--- config.mk ---
export PLATFORM = ihp-sg13g2
export DESIGN_NAME = operand_stack
export DESIGN_NICKNAME = d
export VERILOG_FILES = /design/src/rtl/operand_stack.sv
export SDC_FILE = /design/constraint.sdc
export NUM_CORES = 1
export LEC_CHECK = 0
export ABC_AREA = 1
export BUFFER_PORTS_ARGS = -buffer_cell sg13g2_buf_4
export CELL_PAD_IN_SITES_DETAIL_PLACEMENT = 1
export CELL_PAD_IN_SITES_GLOBAL_PLACEMENT = 2
export CORE_UTILIZATION = 35
export DETAILED_ROUTE_END_ITERATION = 8
export HOLD_SLACK_MARGIN = 0.1
export PLACE_DENSITY_LB_ADDON = 0.1
export SLEW_MARGIN = 5
export SYNTH_ARGS = -nofsm -noshare
export SYNTH_HDL_FRONTEND = slang
export SYNTH_SLANG_ARGS = --single-unit
--- constraint.sdc ---
create_clock -name clk -period 1.9 [get_ports clk]
set_input_delay 0.285 -clock clk [delete_from_list [all_inputs] [get_ports clk]]
set_output_delay 0.285 -clock clk [all_outputs]
set_load 0.005 [all_outputs]
--- src/rtl/operand_stack.sv ---
// Operand stack: TOS/NOS held in registers, deeper entries spill to a synchronous-read array.
// Optional STACK_BUS_DRIVE_EN adds a tri-stated copy of tos (bus_oe / bus_out) for a shared data bus.
//
// state  | meaning
// IDLE   | accepting ops
// REFILL | one-cycle reload of nos from the spill array after POP/BINOP at count>=3
module operand_stack #(
  parameter int WIDTH  = 16,
  parameter int DEPTH  = 16,
  parameter int ADDR_W = 4
) (
  input  logic              clk,
  input  logic              reset,
  input  logic [1:0]        op,
  input  logic              op_valid,
  output logic              op_ready,
  input  logic [WIDTH-1:0]  din,
  input  logic              clr_err,
`ifdef STACK_BUS_DRIVE_EN
  input  logic              bus_oe,
  output logic [WIDTH-1:0]  bus_out,
`endif
  output logic [WIDTH-1:0]  tos,
  output logic [WIDTH-1:0]  nos,
  output logic [ADDR_W:0]   count,
  output logic [3:0]        flags
);

  localparam int CNT_W = ADDR_W + 1;
  localparam logic [1:0] OP_PUSH  = 2'b01;
  localparam logic [1:0] OP_POP   = 2'b10;
  localparam logic [1:0] OP_BINOP = 2'b11;

  typedef enum logic {IDLE, REFILL} state_t;
  state_t state, state_nx;

  logic [WIDTH-1:0]  mem [DEPTH];
  logic [WIDTH-1:0]  rd_data;
  logic [ADDR_W-1:0] sp;
  logic              full, empty, ovf, unf;
  logic              accept, push_ok, pop_ok, bin_ok, refill_go, ovf_err, unf_err;
  logic              ge2, ge3;

  assign full  = (count == CNT_W'(DEPTH));
  assign empty = (count == '0);
  assign ge2   = (count >= CNT_W'(2));
  assign ge3   = (count >= CNT_W'(3));
  // Modulo arithmetic on the low bits gives DEPTH-2 when count==DEPTH.
  assign sp    = ge2 ? (count[ADDR_W-1:0] - ADDR_W'(2)) : '0;
  assign flags = {ovf, unf, full, empty};

`ifdef STACK_BUS_DRIVE_EN
  assign bus_out = bus_oe ? tos : {WIDTH{1'bz}};
`endif

  always_comb begin
    op_ready  = (state == IDLE);
    accept    = op_valid & op_ready & reset;
    push_ok   = accept & (op == OP_PUSH) & ~full;
    ovf_err   = accept & (op == OP_PUSH) & full;
    pop_ok    = accept & (op == OP_POP) & ~empty;
    bin_ok    = accept & (op == OP_BINOP) & ge2;
    unf_err   = accept & (((op == OP_POP) & empty) | ((op == OP_BINOP) & ~ge2));
    refill_go = (pop_ok | bin_ok) & ge3;
    state_nx  = state;
    case (state)
      IDLE:    if (refill_go) state_nx = REFILL;
      REFILL:  state_nx = IDLE;
      default: state_nx = IDLE;
    endcase
  end

  always_ff @(posedge clk) begin
    if (!reset) begin
      state <= IDLE;
      tos   <= '0;
      nos   <= '0;
      count <= '0;
      ovf   <= 1'b0;
      unf   <= 1'b0;
    end else begin
      state <= state_nx;
      if (push_ok) begin
        nos   <= tos;
        tos   <= din;
        count <= count + CNT_W'(1);
      end else if (pop_ok) begin
        tos   <= nos;
        count <= count - CNT_W'(1);
      end else if (bin_ok) begin
        tos   <= din;
        count <= count - CNT_W'(1);
      end
      if (state == REFILL) nos <= rd_data;
      ovf <= ovf_err | (ovf & ~clr_err);
      unf <= unf_err | (unf & ~clr_err);
    end
  end

  // Spill storage is not reset; only entries below sp are ever read.
  always_ff @(posedge clk) begin
    if (push_ok && ge2) mem[sp] <= nos;
    if (refill_go) rd_data <= mem[sp - ADDR_W'(1)];
  end

endmodule

**Word level (Yosys, flattened, before mapping)**

Memories as Yosys holds them, arrays and structs flattened. A register that Yosys moved wholly into a read port is not among the register bits.
Index checks and enable logic that the tools add are counted.
Widths: inputs -> output; s select.

- Flip-flop bits (word level): 40
- RAM bits: 256
- Output and inout bits: 42
- Logic and storage cells: 58
- Memories: 1

Memory list:

| memory | depth | width | read ports | clocked after Yosys merged registers in | wr ports | RTL line | source |
|---|---|---|---|---|---|---|---|
| mem | 16 | 16 | 1 | 1 | 1 | 37 | `logic [WIDTH-1:0] mem [DEPTH];` |

- Add/sub/neg operators: 4
- Order comparisons: 2
- Eq/ne operators: 4
- Multiplexer cells: 13
- Bitwise gates (word level): 24
- Reduce and logical (&&, ||, !) cells: 4

Operators with widths:

| cell | number |
|---|---|
| $mux 16 | 5 |
| $and 1x1->1 | 15 |
| $mux 5 | 3 |
| $ge 5x2->1 const B | 2 |
| $add 5x1->5 const B | 1 |
| $eq 5x5->1 const B | 1 |
| $logic_not 5->1 | 1 |
| $not 1->1 | 5 |
| $sub 5x1->5 const B | 1 |
| $eq 2x2->1 const B | 2 |
| $mux 4 | 1 |
| $or 1x1->1 | 4 |
| $sub 4x1->4 const B | 1 |
| $sub 4x2->4 const B | 1 |
| $mux 1 | 3 |
| $reduce_bool 3->1 | 1 |
| $eq 2x1->1 const B | 1 |
| $pmux 1 s2 | 1 |
| $reduce_bool 2->1 | 1 |
| $logic_and 1x1->1 | 1 |

**Depth between registers and ports, before layout**

Gate-level depths: netlist of run 1.

- Depth after elaboration: 9
- Depth in mapped cells: 15
- Mapped depth without buffers: 13

**Worst setup path after synthesis of run 1**

OpenSTA, ideal clock, no wires.

- Kind: flip-flop to flip-flop
- Start point: reg count[2]
- End point: reg rd_data[9], read port of mem
- Data arrival time: 1.316 ns
- Slack: 0.463 ns
- Cell stages (with the launch flop): 14
- Clock period less this slack: 1.437 ns
- Path through: dfrbpq_1 -> buf_8 -> inv_2 -> nand3_1 -> buf_4 -> a21oi_2 -> buf_4 -> nand2_2 -> xor2_1 -> inv_4 -> buf_8 -> a21oi_2 -> a21oi_1 -> a21oi_2

- Cells in the longest elaborated chain, start to end: 5

Ends and longest elaborated chain:

| what | RTL line | source |
|---|---|---|
| start, declared | 25 | `output logic [ADDR_W:0] count,` |
| start signal, assigned | 86 | `count <= count + CNT_W'(1);` |
| start signal, assigned | 89 | `count <= count - CNT_W'(1);` |
| start signal, assigned | 92 | `count <= count - CNT_W'(1);` |
| parallel branches: the longest is 5 deep, another holds $sub 4x2->4 | - |  |
| end, declared | 38 | `logic [WIDTH-1:0] rd_data;` |

Parallel ways; which one is timed is not known.
A chain may end at the register's enable or synchronous reset.

**Final worst setup path of run 1**

- Start point: reg count[1]
- End point: reg rd_data[1], read port of mem

The elaborated chain is that of the path after synthesis.

==> results of run 1 <==
## critical path, cell delays in order (launching register included)
cell	delay, ps
dfrbpq_1	270
nor2_2	110
o21ai_1	270
xor2_1	310
buf_2	230
nand3_1	150
nand2_1	90
nand2_1	160
nand2_1	70
## sequential cells by signal (all words and copies together) (netlist names)
register,flops
unf,1
ovf,1
rd_data,16
tos,16
nos,16
state,1
count,5
mem,240
## synthesized netlist by cell type, types with 2 or more instances
library cell,number
buf_8,4
a21oi_2,3
nand3b_1,3
nor2_1,35
dfrbpq_1,296
mux2_1,10
nand4_1,10
inv_4,2
a22oi_1,93
nor2b_1,7
buf_4,4
a21oi_1,61
nor3_1,2
buf_1,91
nor2_2,4
nand2_1,362
inv_1,46
nand2_2,10
xnor2_1,3
o21ai_1,300
buf_2,28
inv_2,3
nand3_1,91
## report_power, final
group	internal [W]	total [W]	switching, W
sequential	0.00873	0.00883	0.0000982
clock	0.00340	0.00529	0.00189
combinational	0.000387	0.00118	0.000790
## worst paths after layout
check,startpoint,endpoint,slack [ps],cells past startpoint
hold reg to reg,mem[3][15],mem[3][15],290,2
hold / removal,reset,tos[10],140,3
setup / recovery,count[1],rd_data[1],110,8
setup reg to reg,count[1],rd_data[1],110,8
## layer usage
| metal | part of all wire [%] | wire length (microns) | global-route usage [%] |
|---|---|---|---|
| Metal3 | 45 | 28100 | 15.0 |
| Metal4 | 1.2 | 730 | 0.0474 |
| Metal5 | 0 | 0 | 0 |
| Metal2 | 54 | 33500 | 21.8 |
## cell type report
type | count | area, sq um | area share, %
clock buffers | 49 | 2030 | 6.65
flip-flops and latches | 296 | 14500 | 47.6
repair buffers | 283 | 2750 | 9.03
inverters | 51 | 298 | 0.977
tie cells | 296 | 2150 | 7.05
multi-input cells | 1000 | 8740 | 28.7
## timing repair
| item | 4_1_cts | 5_1_grt |
|---|---|---|
| gates resized for setup | 3 | 15 |
| setup endpoints to repair | 2 | 16 |
| endpoints found under the hold margin | 0 | 0 |
| hold buffers | 0 | 0 |
| pin swaps | 2 | 2 |
| setup buffers | 2 | 1 |
## cells by family (layout without fill, tap and decap cells)
kind of cell	after synthesis	in the layout
and+or+nand+nor	529	529
AOI/OAI and AO/OA	457	457
DFF	296	296
buffers and inverters	178	383
muxes	10	10
xor gates and xnor gates	4	4
other	1	296
## metrics by stage
step / setup TNS (ps) / cells
2_1_floorplan: 0 / 1770
3_5_place_dp: -62.1 / 1923
3_3_place_gp: -81.9 / 1923
5_1_grt: -183 / 1975
6_report: 0 / 1975
4_1_cts: 0 / 1974
==> impl_metrics.ini, run 1 <==
[sta]
whs_ps = 140
drv_fanout = 0
period_share_pct = 94.2
hold_violations = 0
skew_ps = 17.6
rsz0062_at_grt = true
max-slew-margin-rel_pct = 88.3
worst_slew_pin_slew_ps = 294
fmax_ghz = 0.559
slew_viol_final = 0
finalSetupViolations = 0
fin_crit_ps = 1790
setup_ws_ps = 110

[finish]
nFillCells = 4766
final_cell_mix = nand2_1, o21ai_1, tiehi
diodes = 0
area_delta_synth_final_pct = 23.9
fin_nets = 1996
finalInstanceArea_sq_mm = 0.0305
layout_commonest_cell = nand2_1
finish.utilization_pct = 44.2
drive_above_1_share_pct = 9.67

[worst_setup_path]
crit_fanout = 8
startpoint_type = register
arrival_ps = 1980
cp.required_ps = 2090
end_kind = register
worstSetupPathType = register to register

[synth]
synthesis.area_sq_mm = 0.0246
synth-simple-area-share_pct = 16.9
synthMuxAreaShare_pct = 0.738
ys.warnings.count = 2
synth.top_cell.area_share_pct = 59.0
yosys.area.top_type = dfrbpq_1
synthCells = 1475
synth_comb_area_leader = compound AO/OA/AOI/OAI gates
yosys_register_bits = 296
synth_area_leaders = dfrbpq_1, o21ai_1, nand2_1
synth_compound_area_share_pct = 17.6
yosysSeqAreaShare_pct = 59.0
synthFlopType = dfrbpq_1
synthXorXnorAreaFrac_pct = 0.236
synth.distinct_cells = 30
avgSynthCellArea_sq_um = 16.7

[global_route]
grt_pass1_wl_microns = 92400
grt_start_max_net_pins = 9
antenna_found_initial = 0
first_global_vias = 12223
grtUsageTotal_pct = 9.04
overflow = 0

[placed_design]
place_hpwl_microns = 48300
pre_cts_slack_ps = -62.1
gp_congestion = 0.479
io_buffers = 63
placed_cell_area_sq_mm = 0.0284

[floorplan]
start_util_pct = 35.6
tap_cells = 0
die_w_microns = 300
core-area_sq_mm = 0.0690
die_h_microns = 300
pin_count = 64
num_rows = 69
dieArea_sq_mm = 0.0900

[routing]
dr_total_vias = 11441
drc_errors = 0
routed_via_density = 5.79
wl_per_cell_microns = 31.6
drt_iter0_drc = 541
drt_first_pass_iters = 4
wl_microns = 62300
drtAntennaViolNets = 0

[clock_tree]
cts_root_buf = buf_8
path_clk_slew_ps = 30
clk_latency_ps = 320
cts-htree-levels = 3
cts_tree = done
cts_buffers = 46
cts.sinks = 296
clock_tree.buffer_depth = 3

[power]
peakVddDrop_mv = 17.4
powerDensity_mw_per_mm2 = 502
power_w = 0.0153
leakagePower_nw = 2380

[outcome]
status = completed

[flow_run]
cap_violations = 0

[min_path]
hold_path_class = primary input to register
Note: power is estimated with default switching activity, not from simulation.
==> run 2, diff against run 1 <==
--- a/config.mk
+++ b/config.mk
@@ -5,11 +5,11 @@
 export SDC_FILE = /design/constraint.sdc
 export NUM_CORES = 1
 export LEC_CHECK = 0
-export ABC_AREA = 1
 export BUFFER_PORTS_ARGS = -buffer_cell sg13g2_buf_4
 export CELL_PAD_IN_SITES_DETAIL_PLACEMENT = 1
 export CELL_PAD_IN_SITES_GLOBAL_PLACEMENT = 2
 export CORE_UTILIZATION = 35
+export CTS_CLUSTER_DIAMETER = 80
 export DETAILED_ROUTE_END_ITERATION = 8
 export HOLD_SLACK_MARGIN = 0.1
 export PLACE_DENSITY_LB_ADDON = 0.1
==> run 2 against run 1 <==
Routed wire length decreased by 7.9%. Via count decreased by 14%. Final cell count decreased by 15%. Cell area increased by 2.9%. Clock skew decreased by 8.5 ps. Critical path depth decreased by 3. Hold slack improved by 22 ps. Sequential share of layout area decreased by 1.4 points. Flip-flop and latch count unchanged. Critical endpoint is now mem[9][11].
==> impl_metrics.ini, run 2 <==
[outcome]
status = completed

[finish]
layout.cells.non_filler = 1680
largest_register_ffs = 240
regArea_sq_mm = 0.0145
drive_above_1_share_pct = 12.8
diodes = 0
nFillCells = 4750
final_cell_mix = dfrbpq_1, tiehi, mux2_1
top_register = mem
multiInputGateArea_sq_mm = 0.00954
area_delta_synth_final_pct = 21.1
fin_nets = 1695

[power]
clkPwrFrac_pct = 35.9
seqPwrFrac_pct = 58.3
leakagePower_nw = 2660
internal_power_w = 0.0125
power.switching_w = 0.00256
p_comb_share_pct = 5.8
powerDensity_mw_per_mm2 = 481
peakVddDrop_mv = 11.4
switching_share_pct = 17.0

[clock_tree]
cts_root_buf = buf_8
cts.sinks = 296
cts-htree-levels = 3
cts_tree = done
path_clk_slew_ps = 30
cts_buffers = 48
clk_latency_ps = 330
postCtsSetupRepairBufs = 0
clock_tree.buffer_depth = 3

[synth]
ys.warnings.count = 2
synth.top_cell.area_share_pct = 56.0
yosys.cell_count.top_type = dfrbpq_1
avgSynthCellArea_sq_um = 21.5
synth.distinct_cells = 38
synth_area_leaders = dfrbpq_1, mux2_1, a22oi_1
synthFlopType = dfrbpq_1
yosys.area.top_type = dfrbpq_1
yosysSeqAreaShare_pct = 56.0
synthesis.area_sq_mm = 0.0259
synth_common_cells = dfrbpq_1, mux2_1, a22oi_1
synthCells = 1205
yosys_register_bits = 296

[global_route]
grt_pass1_wl_microns = 85500
overflow = 0
grtUsageTotal_pct = 8.02
grt_start_max_net_pins = 9
first_global_vias = 10981
antenna_found_initial = 0

[sta]
skew_ps = 9.13
max-slew-margin-rel_pct = 82.6
worst_slew_pin_slew_ps = 436
finalSetupViolations = 0
fmax_ghz = 0.588
rsz0062_at_grt = false
hold_violations = 0
drv_fanout = 0
period_share_pct = 89.5
finalSetupTns_ps = 0
slew_viol_final = 0
fin_crit_ps = 1700

[routing]
wl_microns = 57400
wl_per_cell_microns = 34.2
drtAntennaViolNets = 0
routed_via_density = 5.84
drc_errors = 0
drt_first_pass_iters = 4
drt_iter0_drc = 330
dr_total_vias = 9809

[worst_setup_path]
crit_fanout = 8
slowest_stage = nand2_1
reg2reg_to = mem[9][11]
worstSetupPathType = register to register
reg2reg_from = count[3]
reg2regPathDepth = 5
arrival_ps = 1900
cp-startpoint = count[3]
startpoint_type = register
path_cells = buf_1 > nand2_1 > nor3_1 > buf_2 > mux2_1
end_kind = register
r2r_slack_ps = 200
max_stage_delay_ps = 320
cp.required_ps = 2100

[floorplan]
pin_count = 64
core-area_sq_mm = 0.0729
num_rows = 71
tap_cells = 0
die_w_microns = 307
start_util_pct = 35.5
die_h_microns = 307
dieArea_sq_mm = 0.0943

[min_path]
hold_path.startpoint = reset
hold_path_class = primary input to register
hold_end = count[2]
hold_depth = 3

[flow_run]
cap_violations = 0

[placed_design]
place_hpwl_microns = 43700
gp_congestion = 0.453
dp.cells = 1623
io_buffers = 63
[run 2: changes by cell type after synthesis, moves of 11 or more]
cell | previous run | this run
or2_1 | 0 | 55
buf_1 | 91 | 60
a21oi_1 | 61 | 40
buf_4 | 4 | 22
a22oi_1 | 93 | 141
buf_8 | 4 | 29
inv_1 | 46 | 23
nand2_1 | 362 | 98
nand3_1 | 91 | 5
a221oi_1 | 0 | 11
o21ai_1 | 300 | 39
mux2_1 | 10 | 277
nor2_1 | 35 | 18
[run 2: what timing repair did]
action	4_1_cts	5_1_grt
hold buffers	0	0
endpoints found under the setup margin	0	8
resized for setup	0	1
[run 2: worst max-delay path, delay by kind of cell (launching register included)]
family	cells	cell delay, ps
flops	1	270
simple gates	2	590
buf+inv	2	500
mux	1	210
[run 2: cells by family (layout without fill, tap and decap cells)]
family                    after synthesis  after routing  synth area share [%]
xor gates and xnor gates                5              5                 0.280
muxes                                 277            277                  19.4
DFF                                   296            296                  56.0
buffers and inverters                 162            342                  7.15
and+or+nand+nor                       232            232                  7.78
AOI/OAI and AO/OA                     232            232                  9.34
other                                   1            296                0.0280
[run 2: cell type report]
type,instances,share of cell area (%)
Clock buffer,51,6.61
Clock inverter,6,0.127
Inverter,27,0.503
Multi-Input combinational cell,746,30.4
Sequential cell,296,46.2
Tie cell,296,6.85
Timing Repair Buffer,258,9.26
[run 2: worst max-delay path by stage]
stage	end	cells past startpoint
3_5_place_dp	mem[9][2]	5
2_1_floorplan	mem[6][10]	9
3_3_place_gp	mem[9][15]	5
5_1_grt	mem[9][7]	5
4_1_cts	mem[9][2]	5
6_report	mem[9][11]	5
[run 2: per-layer routing]
metal   track usage [%]  part of all wire, %  wire [microns]
Metal5                0                0.021              12
Metal4                0                 0.75             430
Metal2             19.7                   56           31900
Metal3             13.0                   44           25100
[run 2: power by group through the flow]
stage          Clock [W]  Combinational, W  Sequential (W)
2_1_floorplan          0          0.000541         0.00881
3_3_place_gp           0          0.000880         0.00886
3_5_place_dp           0          0.000879         0.00886
4_1_cts          0.00549          0.000884         0.00879
5_1_grt          0.00574          0.000980         0.00880
6_report         0.00541          0.000877         0.00879
[run 2: per-stage QoR]
step                      util [%]  power [W]  hold WS (ps)  instance area, sq um  setup WS (ps)
after global placement        40.1    0.00974           294                 29200           99.0
final                         43.0     0.0151           163                 31400            199
after floorplan                  -    0.00935           273                 28000            605
after global routing          43.0     0.0155           115                 31400           15.8
after detailed placement      40.1    0.00974           292                 29200            128
after CTS                     43.0     0.0152           124                 31400            109
